`config.mk`:
```
export PLATFORM = asap7
export DESIGN_NAME = seq_alu
export DESIGN_NICKNAME = d
export VERILOG_FILES = /design/src/rtl/seq_alu.sv
export SDC_FILE = /design/constraint.sdc
export NUM_CORES = 1
export LEC_CHECK = 0
export BUFFER_PORTS_ARGS = -buffer_cell BUFx2_ASAP7_75t_R
export CORE_MARGIN = 1
export CORE_UTILIZATION = 60
export CORNER = TC
export CTS_BUF_LIST = BUFx4_ASAP7_75t_R
export DETAILED_ROUTE_END_ITERATION = 7
export PLACE_DENSITY = 0.78
export SETUP_SLACK_MARGIN = 15.0
export SLEW_MARGIN = 10
export SYNTH_ARGS = -nofsm -noshare
export SYNTH_HDL_FRONTEND = slang
export SYNTH_SLANG_ARGS = --single-unit
```
`constraint.sdc`:
```
# times in ps, capacitances in fF
create_clock -name clk -period 670 [get_ports clk]
set_input_delay 0 -clock clk [delete_from_list [all_inputs] [get_ports clk]]
set_output_delay 0 -clock clk [all_outputs]
set_load 3 [all_outputs]
```
`src/rtl/seq_alu.sv`:
```
`default_nettype none
// ============================================================================
// Module   : seq_alu
// Purpose  : Parametrised multi-cycle signed ALU. add/sub/and/or/xor finish
//            in one cycle; mul (shift-add) and div/mod (restoring) iterate
//            one bit per cycle on operand magnitudes, with the sign fixed up
//            in a final cycle.
// Ports    : clk, rst (async, active-high)
//            start, alu_op[2:0], a[WIDTH-1:0], b[WIDTH-1:0]  - request
//            alu_out[WIDTH-1:0], done, busy                  - result/handshake
//            zero, neg, ovf, dbz                             - status flags
// Revision : 1.0 - initial release
// ============================================================================
module seq_alu #(
    parameter int WIDTH = 16,
    parameter int CNT_W = $clog2(WIDTH + 1)
) (
    input  logic             clk,
    input  logic             rst,
    input  logic             start,
    input  logic [2:0]       alu_op,
    input  logic [WIDTH-1:0] a,
    input  logic [WIDTH-1:0] b,
    output logic [WIDTH-1:0] alu_out,
    output logic             done,
    output logic             busy,
    output logic             zero,
    output logic             neg,
    output logic             ovf,
    output logic             dbz
);

    localparam logic [1:0] c_ST_IDLE = 2'd0;
    localparam logic [1:0] c_ST_RUN  = 2'd1;
    localparam logic [1:0] c_ST_FIN  = 2'd2;

    localparam logic [2:0] c_OP_ADD = 3'b000;
    localparam logic [2:0] c_OP_SUB = 3'b001;
    localparam logic [2:0] c_OP_AND = 3'b010;
    localparam logic [2:0] c_OP_OR  = 3'b011;
    localparam logic [2:0] c_OP_XOR = 3'b100;
    localparam logic [2:0] c_OP_MUL = 3'b101;
    localparam logic [2:0] c_OP_DIV = 3'b110;
    localparam logic [2:0] c_OP_MOD = 3'b111;

    localparam logic [CNT_W-1:0] c_CNT_LOAD = CNT_W'(WIDTH);
    localparam logic [CNT_W-1:0] c_CNT_ONE  = CNT_W'(1);

    localparam int c_MSB = WIDTH - 1;

    logic [1:0]         r_state;
    logic [CNT_W-1:0]   r_cnt;
    logic [2:0]         r_op;
    logic               r_sign;     // sign to apply to the magnitude result
    logic [WIDTH-1:0]   r_mag_a;
    logic [WIDTH-1:0]   r_mag_b;
    // mul: {partial product high, multiplier shifting out}
    // div: {partial remainder, dividend shifting out / quotient shifting in}
    logic [2*WIDTH-1:0] r_acc;
    logic [WIDTH-1:0]   r_out;
    logic               r_done, r_busy, r_zero, r_neg, r_ovf, r_dbz;

    // ---------------- request decode ----------------
    logic [WIDTH-1:0] w_mag_a, w_mag_b;
    logic             w_multi, w_div_zero;

    // |MIN| = 2^(WIDTH-1) still fits in WIDTH unsigned bits
    assign w_mag_a    = a[c_MSB] ? -a : a;
    assign w_mag_b    = b[c_MSB] ? -b : b;
    assign w_multi    = (alu_op == c_OP_MUL) || (alu_op == c_OP_DIV) || (alu_op == c_OP_MOD);
    assign w_div_zero = ((alu_op == c_OP_DIV) || (alu_op == c_OP_MOD)) && (b == '0);

    // ---------------- single-cycle results ----------------
    logic [WIDTH-1:0] w_sum, w_diff, w_fast_res;
    logic             w_fast_ovf, w_fast_dbz;

    assign w_sum  = a + b;
    assign w_diff = a - b;

    always_comb begin
        w_fast_res = '0;
        w_fast_ovf = 1'b0;
        w_fast_dbz = 1'b0;
        case (alu_op)
            c_OP_ADD: begin
                w_fast_res = w_sum;
                w_fast_ovf = (a[c_MSB] == b[c_MSB]) && (w_sum[c_MSB] != a[c_MSB]);
            end
            c_OP_SUB: begin
                w_fast_res = w_diff;
                w_fast_ovf = (a[c_MSB] != b[c_MSB]) && (w_diff[c_MSB] != a[c_MSB]);
            end
            c_OP_AND: w_fast_res = a & b;
            c_OP_OR:  w_fast_res = a | b;
            c_OP_XOR: w_fast_res = a ^ b;
            c_OP_DIV: begin
                w_fast_res = '1;
                w_fast_dbz = 1'b1;
            end
            c_OP_MOD: begin
                w_fast_res = a;
                w_fast_dbz = 1'b1;
            end
            default: ;
        endcase
    end

    // ---------------- iteration step ----------------
    logic [WIDTH:0] w_mul_hi, w_div_shift, w_div_trial;
    logic           w_div_ok;

    assign w_mul_hi    = {1'b0, r_acc[2*WIDTH-1:WIDTH]} + (r_acc[0] ? {1'b0, r_mag_a} : '0);
    assign w_div_shift = {r_acc[2*WIDTH-1:WIDTH], r_acc[WIDTH-1]};
    assign w_div_trial = w_div_shift - {1'b0, r_mag_b};
    assign w_div_ok    = ~w_div_trial[WIDTH];   // no borrow: divisor fits

    // ---------------- final sign fix-up ----------------
    logic [2*WIDTH-1:0] w_prod;
    logic [WIDTH-1:0]   w_quot, w_rem, w_fin_res;
    logic               w_fin_ovf;

    assign w_prod = r_sign ? -r_acc : r_acc;
    assign w_quot = r_sign ? -r_acc[WIDTH-1:0] : r_acc[WIDTH-1:0];
    assign w_rem  = r_sign ? -r_acc[2*WIDTH-1:WIDTH] : r_acc[2*WIDTH-1:WIDTH];

    always_comb begin
        w_fin_res = w_rem;
        w_fin_ovf = 1'b0;
        case (r_op)
            c_OP_MUL: begin
                w_fin_res = w_prod[WIDTH-1:0];
                // fits iff the upper half plus the result MSB are a pure sign extension
                w_fin_ovf = !((&w_prod[2*WIDTH-1:c_MSB]) || !(|w_prod[2*WIDTH-1:c_MSB]));
            end
            c_OP_DIV: begin
                w_fin_res = w_quot;
                // a positive quotient of 2^(WIDTH-1) only arises from MIN / -1
                w_fin_ovf = !r_sign && r_acc[c_MSB];
            end
            default: ;
        endcase
    end

    // ---------------- control and state ----------------
    always_ff @(posedge clk or posedge rst) begin
        if (rst) begin
            r_state <= c_ST_IDLE;
            r_cnt   <= '0;
            r_op    <= '0;
            r_sign  <= 1'b0;
            r_mag_a <= '0;
            r_mag_b <= '0;
            r_acc   <= '0;
            r_out   <= '0;
            r_done  <= 1'b0;
            r_busy  <= 1'b0;
            r_zero  <= 1'b0;
            r_neg   <= 1'b0;
            r_ovf   <= 1'b0;
            r_dbz   <= 1'b0;
        end else begin
            r_done <= 1'b0;
            case (r_state)
                c_ST_IDLE: begin
                    if (start) begin
                        if (w_multi && !w_div_zero) begin
                            r_op    <= alu_op;
                            r_mag_a <= w_mag_a;
                            r_mag_b <= w_mag_b;
                            r_sign  <= (alu_op == c_OP_MOD) ? a[c_MSB] : (a[c_MSB] ^ b[c_MSB]);
                            r_acc   <= {{WIDTH{1'b0}}, (alu_op == c_OP_MUL) ? w_mag_b : w_mag_a};
                            r_cnt   <= c_CNT_LOAD;
                            r_busy  <= 1'b1;
                            r_state <= c_ST_RUN;
                        end else begin
                            r_out  <= w_fast_res;
                            r_zero <= (w_fast_res == '0);
                            r_neg  <= w_fast_res[c_MSB];
                            r_ovf  <= w_fast_ovf;
                            r_dbz  <= w_fast_dbz;
                            r_done <= 1'b1;
                        end
                    end
                end
                c_ST_RUN: begin
                    r_cnt <= r_cnt - c_CNT_ONE;
                    if (r_op == c_OP_MUL) begin
                        r_acc <= {w_mul_hi, r_acc[WIDTH-1:1]};
                    end else begin
                        r_acc <= {(w_div_ok ? w_div_trial[WIDTH-1:0] : w_div_shift[WIDTH-1:0]),
                                  r_acc[WIDTH-2:0], w_div_ok};
                    end
                    if (r_cnt == c_CNT_ONE) begin
                        r_state <= c_ST_FIN;
                    end
                end
                c_ST_FIN: begin
                    r_out   <= w_fin_res;
                    r_zero  <= (w_fin_res == '0);
                    r_neg   <= w_fin_res[c_MSB];
                    r_ovf   <= w_fin_ovf;
                    r_dbz   <= 1'b0;
                    r_done  <= 1'b1;
                    r_busy  <= 1'b0;
                    r_state <= c_ST_IDLE;
                end
                default: r_state <= c_ST_IDLE;
            endcase
        end
    end

    assign alu_out = r_out;
    assign done    = r_done;
    assign busy    = r_busy;
    assign zero    = r_zero;
    assign neg     = r_neg;
    assign ovf     = r_ovf;
    assign dbz     = r_dbz;

endmodule
`default_nettype wire

```
==> reports/qor.txt, run 1 <==
status - complete, no violations
Max IR drop VDD - 3.419 mV
global-route wire length before repair - 6347 um
total negative slack - 0 ps
post-synth top area share - 20.48%
Tot GR Track Use - 13.38%
proportion of layout cells with a drive suffix above 1 - 43.47%
drt wl/cell - 2.461 um
required time worst endpoint - 723 ps
hold path startpoint - a[9]
min-delay worst type - primary input to flop
max-cap violations - 0
clock latency on the worst-skew pair - 72 ps
Starting DRT DRC Count - 388
Post-DRT Antenna Nets - 0
crit path DAT - 614 ps
Buf/Inv on CP - 0
final setup vio count - 0
TritonRoute pass-1 iters - 4
clock-pin slew on the worst setup and hold paths - 34 ps
crit path max fanout - 25
cts bufs inserted - 9
Tmin final - 561.2 ps
synth warn - 1
total grt overflow - 0
Synth area leader - DFFASRHQNx1
Mapped Area - 177.7 sq um
register area - 36.39 sq um
ant diodes - 0
largest net degree at the start of global routing - 53
sequential cell area fraction in the yosys report - 20.48%
syn avg cell area - 0.1232 sq um
Worst setup EP type - flop
Tcrit/Tclk final - 83.76%
Multi-input gate area - 127.5 sq um
Rel. slew slack - 24.01%
std cell rows - 63
Synth Instances - 1442
crit-path most repeated cell - XNOR2x2
die width - 19.21 um
hpwl dp - 3085 um
Max Root-Sink Buffers - 2
H-tree levels - 3
fin area - 186.7 sq um
GP Congestion - 0.6310
drt total wl - 4115 um
Post-DP Area - 181.9 sq um
startpoint types - flop
Hold Vio Cnt, Final - 0
DRC viols - 0
area of the die - 368.9 sq um
R2R Path Start - r_acc[16]
I/O pins - 60
WHS - 2.368 ps
Num Clock Sinks - 96
Largest stage delay, worst path - 109 ps
Max Slew Vio Count - 0
number of global-route vias before repair - 11.92k
top post-synthesis cells by area - DFFASRHQNx1 (20%), XNOR2x2 (12%), AND2x2 (6.8%)
crit path from - r_acc[16]
CTS tree - built
Core Footprint - 292.1 sq um
Slowest-stage cell, CP - DFFASRHQNx1
Async S/R FF share, synth - 100.0%
Top FF cell, synth - DFFASRHQNx1
worst-margin pin slew - 243.2 ps
Max Fclk - 1.782 GHz
Final Skew - 6.739 ps
CP Class - flop to flop
fillcell total - 1561
CP Cell Sequence - FAx1, OR2x2, AOI221x1, OR4x1, NAND2x1, AO221x1, AO32x1, XNOR2x2, AND2x2, XNOR2x2, OA211x2, AO21x1
PD cells - 10640 nW/um^2
Layout Nets - 1582
post-synth cell types - 45
post-synthesis register bit count - 96
synthesis-to-finish area growth - 5.096%
Final Non-Filler Cells - 1672
port bufs - 59
Leak - 131.9 nW
delay-heaviest family, CP - simple AND/OR/NAND/NOR gates
cell count after placement - 1616
unrepaired setup endpoints after global routing - false
Die Y - 19.21 um
routed via count - 14.15k
Clock Tree Root - BUFx4
routed vias/inst - 8.461
Initial Util - 60.83%
total power - 1.987 mW
-- placed cells by master (no fill, tap or decap), drive strengths merged, types with 12 or more instances in the layout --
cell type  Yosys  final
AND2         139    139
XNOR2        133    133
AO21         133    133
BUF          122    124
INV           99    105
DFFASRHQN     96     96
TIEHI          1     96
NAND2         83     83
OA21          78     78
AOI21         56     56
OR2           53     53
AND3          48     48
OA211         46     46
AO221         38     38
NOR2          38     38
OR3           35     35
MAJ           31     31
XOR2          30     30
AND4          26     26
AO32          23     23
OAI21         22     22
OR4           16     16
AOI211        14     14
AND5          12     12
-- worst min-delay path, delay by kind of cell --
| kind | cells | cell delay, ps |
|---|---|---|
| and+or+nand+nor | 1 | 21 |
| xor gates and xnor gates | 1 | 33 |
| AOI/OAI and AO/OA | 1 | 7 |
| buffers and inverters | 1 | 31 |
-- what timing repair did --
action / CTS / global route
hold buffers: 40 / 0
resized for setup: 0 / 0
endpoints found under the hold margin: 78 / 0
endpoints found under the setup margin: 0 / 0
setup buffers: 0 / 0
-- synth_stat cells (all sizes together) (9+ instances only) --
library cell	number
OA21	78
AND3	48
AO221	38
OR3	35
BUF	122
NAND2	83
AND5	12
XOR2	30
AO32	23
OA211	46
AO22	9
XNOR2	133
NOR2	38
DFFASRHQN	96
AOI211	14
AO21	133
AND4	26
AND2	139
OR4	16
AOI21	56
OAI21	22
OR2	53
INV	99
MAJ	31
-- area by class of cell --
type                    count  share of cell area, %
flip-flops and latches     96                  19.49
repair buffers            115                  4.615
inverters                  99                  2.358
clock inverters             7                 0.5310
tie cells                  96                  2.249
well taps                 126                  1.968
multi-input cells        1124                  68.30
clock buffers               9                 0.4919
-- path summary, 6_finish.rpt --
check | to | slack, ps | cells past startpoint
hold reg to reg | alu_out[11] | 56 | 1
hold / removal | r_mag_a[9] | 2 | 4
setup / recovery | r_acc[18] | 109 | 12
setup reg to reg | r_acc[18] | 109 | 12
max in group asynchronous | r_mag_a[10] | 592 | 5
min in group asynchronous | r_mag_b[14] | 18 | 5
-- report_power, final --
part           switching (mW)  internal (mW)
logic                   0.674          0.774
clock network          0.0699         0.0317
registers               0.142          0.294
-- layer usage --
layer / global-route usage (%) / wire length, um / up-vias
M1: - / - / 5173
M2: 33.86 / 1514 / 7814
M3: 26.47 / 1984 / 1091
M4: 2.925 / 542 / 69
M5: 1.898 / 73 / 0
M6: 0 / 0 / 0
M7: 0 / 0 / -
-- stage by stage --
step           utilization [%]  worst slack, ps
2_1_floorplan                -            177.6
3_3_place_gp             62.27            131.3
3_5_place_dp             62.27            121.3
4_1_cts                  63.93            115.7
5_1_grt                  63.93            89.96
6_report                 63.93            108.8
-- registers in the layout (all words and copies together), names as in the netlist, 2 cells and up --
signal and cells:
r_acc 32, r_mag_b 16, alu_out 16, r_mag_a 16, r_state 2, r_op 3, r_cnt 5
-- logic make-up (layout without fill, tap and decap cells) --
logic type	after synthesis	after routing	share of synthesized area (%)
buffers and inverters	221	230	7.714
adders and majority gates	34	34	2.634
DFF	96	96	20.48
other	1	96	0.02462
and+or+nand+nor	466	466	23.98
xor gates and xnor gates	163	163	14.71
AOI/OAI and AO/OA	461	461	30.45
(Power assumes the default switching activity.)
==> run 2: changes to the inputs <==
- ABC_AREA: not set -> 1
- clock period: 670 -> 520 ps (I/O delays scaled with it)
==> reports/qor.txt, run 2 <==
status - complete, no violations
max reg flops - 32
Final WS setup - 72.87 ps
Tot GR Track Use - 14.21%
CTS tree - built
Combinational Power Share - 77.5%
hpwl dp - 3962 um
Die Y - 20.20 um
Internal - 1.279 mW
H-tree levels - 3
Clock power frac - 4.9%
drt wl/cell - 2.317 um
most frequent cells in the layout - NAND2x1 (232), NOR2x1 (226), INVx1 (218), AO21x1 (171), OAI21x1 (169)
synthesis-to-finish area growth - 6.065%
syn avg cell area - 0.1107 sq um
Tmin final - 447.1 ps
sequential cell area fraction in the yosys report - 18.31%
Async S/R FF share, synth - 100.0%
proportion of layout cells with a drive suffix above 1 - 24.16%
crit path DAT - 496 ps
Detail Route M4 WL - 637 um
clock-pin slew on the worst setup and hold paths - 34 ps
synth warn - 1
DRC viols - 0
number of global-route vias before repair - 13.94k
total negative slack - 0 ps
routed via count - 15.90k
Final Non-Filler Cells - 2071
Clock Tree Root - BUFx4
Synth area leader - DFFASRHQNx1
min-delay worst type - primary input to flop
Core Footprint - 328.2 sq um
TritonRoute pass-1 iters - 4
Max Root-Sink Buffers - 2
Seq pwr share - 17.6%
register area - 36.39 sq um
Biggest register - r_acc
cts bufs inserted - 9
total power - 2.704 mW
post-synth cell types - 42
CP Class - flop to flop
Num Clock Sinks - 96
global-route wire length before repair - 7413 um
synth cell count leaders - NAND2x1 (232), NOR2x1 (226), INVx1 (219)
unrepaired setup endpoints after global routing - false
PD cells - 12820 nW/um^2
Top FF cell, synth - DFFASRHQNx1
fillcell total - 1826
Rel. slew slack - 30.94%
required time worst endpoint - 569 ps
most common cell in the netlist - NAND2x1
routed vias/inst - 7.678
Simple-Gate Fraction of Synth Area - 32.07%
Synth Instances - 1795
top post-synthesis cells by area - DFFASRHQNx1 (18%), NAND2x1 (10%), NOR2x1 (9.9%)
Hold Vio Cnt, Final - 0
std cell rows - 67
M3 WL - 2370 um
Max IR drop VDD - 4.683 mV
Multi-input gate area - 144.3 sq um
Initial Util - 60.56%
max-cap violations - 0
Layout Nets - 1973
post-synth top area share - 18.31%
cell count after placement - 2021
startpoint types - flop
drt total wl - 4799 um
port bufs - 59
worst-margin pin slew - 221.0 ps
Post-DRT Antenna Nets - 0
commonest non-fill, non-tap cell in the layout - NAND2x1
clock latency on the worst-skew pair - 73 ps
Max Fclk - 2.236 GHz
post-synthesis register bit count - 96
largest net degree at the start of global routing - 59
final setup vio count - 0
M2 WL - 1731 um
adder-cell share of the synthesized area - 0.4401%
Starting DRT DRC Count - 342
ant diodes - 0
Max Slew Vio Count - 0
area of the die - 408.1 sq um
Worst setup EP type - flop
Tcrit/Tclk final - 85.99%
Net Sw Frac - 52.67%
main combinational cell family by area after synthesis - simple AND/OR/NAND/NOR gates
Sw Pwr - 1.424 mW
post-synthesis compound-gate area fraction - 30.82%
total grt overflow - 0
pre-CTS worst setup slack - 79.51 ps
crit path max fanout - 18
I/O pins - 60
Final Skew - 8.878 ps
die width - 20.20 um
Leak - 146.9 nW
Mapped Area - 198.8 sq um
xor/xnor share of the synthesized area - 9.278%
GP Congestion - 0.6244
[run 2: stage by stage]
step	util [%]	hold slack [ps]	cell area, sq um
after floorplan	-	10.67	202.9
after global placement	62.78	35.52	206.1
after detailed placement	62.78	35.75	206.1
after CTS	64.21	1.757	210.8
after global routing	64.24	1.716	210.8
final	64.24	5.461	210.8
[run 2: final timing paths]
check / end / cells past startpoint / slack (ps) / startpoint
max: r_acc[20] / 12 / 73 / r_acc[16]
min reg2reg: r_op[2] / 1 / 59 / r_op[2]
min in group asynchronous: r_state[0] / 7 / 15 / rst
max reg2reg: r_acc[20] / 12 / 73 / r_acc[16]
max in group asynchronous: r_acc[23] / 7 / 402 / rst
min: r_mag_b[9] / 4 / 5 / b[9]
[run 2: metal layers]
metal,track usage [%],vias up,part of all wire [%]
M7,0,-,0
M6,0,0,0.021
M5,1.466,4,1.2
M4,3.250,88,13
M3,29.09,1137,49
M2,35.00,8705,36
M1,-,5967,-
[run 2: timing repair]
action | 4_1_cts | 5_1_grt
resized for setup | 0 | 0
setup buffers | 0 | 0
hold endpoints to repair | 77 | 4
hold buffers | 33 | 1
[run 2: logic make-up after synthesis]
group                    after synthesis
AO/OA/AOI/OAI                        574
XOR/XNOR                             115
adder cells (fa/ha/maj)                5
buffers and inverters                318
flip-flops                            96
other                                  1
AND/OR/NAND/NOR                      686
[run 2: worst max-delay path, cell delays in order (launching register included)]
cell and delay, ps:
DFFASRHQNx1 101, FAx1 45, NAND2x1 29, AOI21x1 18, AOI21x1 23, OAI21x1 19, AOI21x1 25, OAI21x1 18
XOR2x2 70, NAND2x1 27, NOR2x1 18, OAI21x1 13, OAI21x1 11
[run 2: cell type report]
type | instances | area share (%)
clock buffer | 9 | 0.4357
clock inverter | 7 | 0.6500
inverter | 226 | 4.751
multi-input combinational | 1380 | 68.46
sequential | 96 | 17.26
tap | 134 | 1.853
tie | 96 | 1.992
timing repair buffer | 123 | 4.599
[run 2: power by group through the flow]
stage / Sequential, mW / Clock [mW] / Combinational, mW
2_1_floorplan: 0.427 / 0 / 1.89
3_3_place_gp: 0.479 / 0 / 2.05
3_5_place_dp: 0.481 / 0 / 2.07
4_1_cts: 0.474 / 0.132 / 2.08
5_1_grt: 0.482 / 0.138 / 2.18
6_report: 0.475 / 0.132 / 2.10
==> run 3: changes to the inputs <==
- CORE_UTILIZATION: 60 -> 40
- PLACE_DENSITY: 0.78 -> 0.56
==> reports/qor.txt, run 3 (same netlist as run 2, synthesis figures left out) <==
Layout Nets - 1974
DRC viols - 0
Leak - 147.1 nW
final setup vio count - 0
startpoint types - flop
Max Fclk - 2.194 GHz
clock-pin slew on the worst setup and hold paths - 33 ps
port bufs - 59
routed via count - 15.71k
total negative slack - 0 ps
most frequent cells in the layout - NAND2x1 (232), NOR2x1 (226), INVx1 (218), AO21x1 (171), OAI21x1 (169)
Num Clock Sinks - 96
area of the die - 590.1 sq um
GP Congestion - 0.6022
H-tree levels - 3
die width - 24.29 um
hpwl dp - 4442 um
Rel. slew slack - 46.70%
Final WS setup - 64.26 ps
Post-CTS Setup Inserts - 0
std cell rows - 82
global-route wire length before repair - 8021 um
total grt overflow - 0
Die Y - 24.29 um
cts bufs inserted - 9
CP Class - flop to flop
synthesis-to-finish area growth - 6.659%
Post-CTS Resized - 0
unrepaired setup endpoints after global routing - false
drt wl/cell - 2.572 um
ant diodes - 0
crit path max fanout - 18
Core Footprint - 492.6 sq um
max reg flops - 32
number of global-route vias before repair - 13.69k
cell count after placement - 2051
Initial Util - 40.36%
max-cap violations - 0
I/O pins - 60
Clock Tree Root - BUFx4
Hold Vio Cnt, Final - 0
Starting DRT DRC Count - 269
Worst setup EP type - flop
Post-DRT Antenna Nets - 0
status - complete, no violations
clock latency on the worst-skew pair - 74 ps
Final Skew - 7.351 ps
PD cells - 12750 nW/um^2
crit path DAT - 507 ps
Max Slew Vio Count - 0
TritonRoute pass-1 iters - 4
pre-CTS worst setup slack - 71.90 ps
Tmin final - 455.7 ps
worst-margin pin slew - 170.5 ps
Tot GR Track Use - 11.08%
Max IR drop VDD - 4.171 mV
CTS tree - built
proportion of layout cells with a drive suffix above 1 - 24.20%
Biggest register - r_acc
largest net degree at the start of global routing - 44
Core Util, Final - 43.04%
drt total wl - 5406 um
Final Non-Filler Cells - 2102
routed vias/inst - 7.474
commonest non-fill, non-tap cell in the layout - NAND2x1
min-delay worst type - primary input to flop
Max Root-Sink Buffers - 2
Tcrit/Tclk final - 87.64%
required time worst endpoint - 571 ps
==> run 3: cell type report <==
cell class	instances	area, sq um
clock buffers	9	0.9185
repair buffers	124	9.769
inverters	226	10.02
clock inverters	7	1.604
multi-input cells	1380	144.3
tie cells	96	4.199
well taps	164	4.782
fillers	2715	280.5
flip-flops and latches	96	36.39
==> run 3: worst paths after layout <==
kind	from	end	slack, ps	cells past startpoint
min	b[0]	r_acc[0]	7	5
max reg2reg	r_acc[17]	r_acc[20]	64	12
max	r_acc[17]	r_acc[20]	64	12
min in group asynchronous	rst	r_cnt[0]	19	6
max in group asynchronous	rst	r_mag_b[13]	387	7
min reg2reg	alu_out[13]	alu_out[13]	57	1
==> run 3: metal layers <==
layer / routed length, um / global-route usage (%) / vias up
M6: 0 / 0 / 0
M3: 2632 / 22.31 / 828
M5: 56 / 1.327 / 0
M2: 2249 / 27.87 / 8863
M1: - / - / 5969
M4: 467 / 2.199 / 50
M7: 0 / 0 / -
==> run 3: power by group <==
group / leakage (nW) / switching [mW] / internal (mW)
Clock: 2.00 / 0.0897 / 0.0407
Combinational: 129 / 1.22 / 0.876
Sequential: 16.3 / 0.116 / 0.355
Total: 147 / 1.43 / 1.27
==> run 3: worst max-delay path, cell delays in order (launching register included) <==
cell and delay [ps]:
DFFASRHQNx1 109, XNOR2x2 54, NAND2x1 16, AOI21x1 18, AOI21x1 24, OAI21x1 19, AOI21x1 25, OAI21x1 18
XOR2x2 71, NAND2x1 28, NOR2x1 18, OAI21x1 13, OAI21x1 11
==> run 3: what timing repair did <==
item                       CTS  global route
hold endpoints to repair    82             0
hold buffers                35             0
setup endpoints to repair    0             0
==> run 3: per-stage QoR <==
step	hold WS, ps	area [sq um]	total power, mW
final	7.258	212.0	2.703
after global routing	3.315	212.0	2.813
after CTS	2.373	212.0	2.702
after detailed placement	39.00	206.9	2.563
after global placement	39.32	206.9	2.557
after floorplan	10.67	202.9	2.321
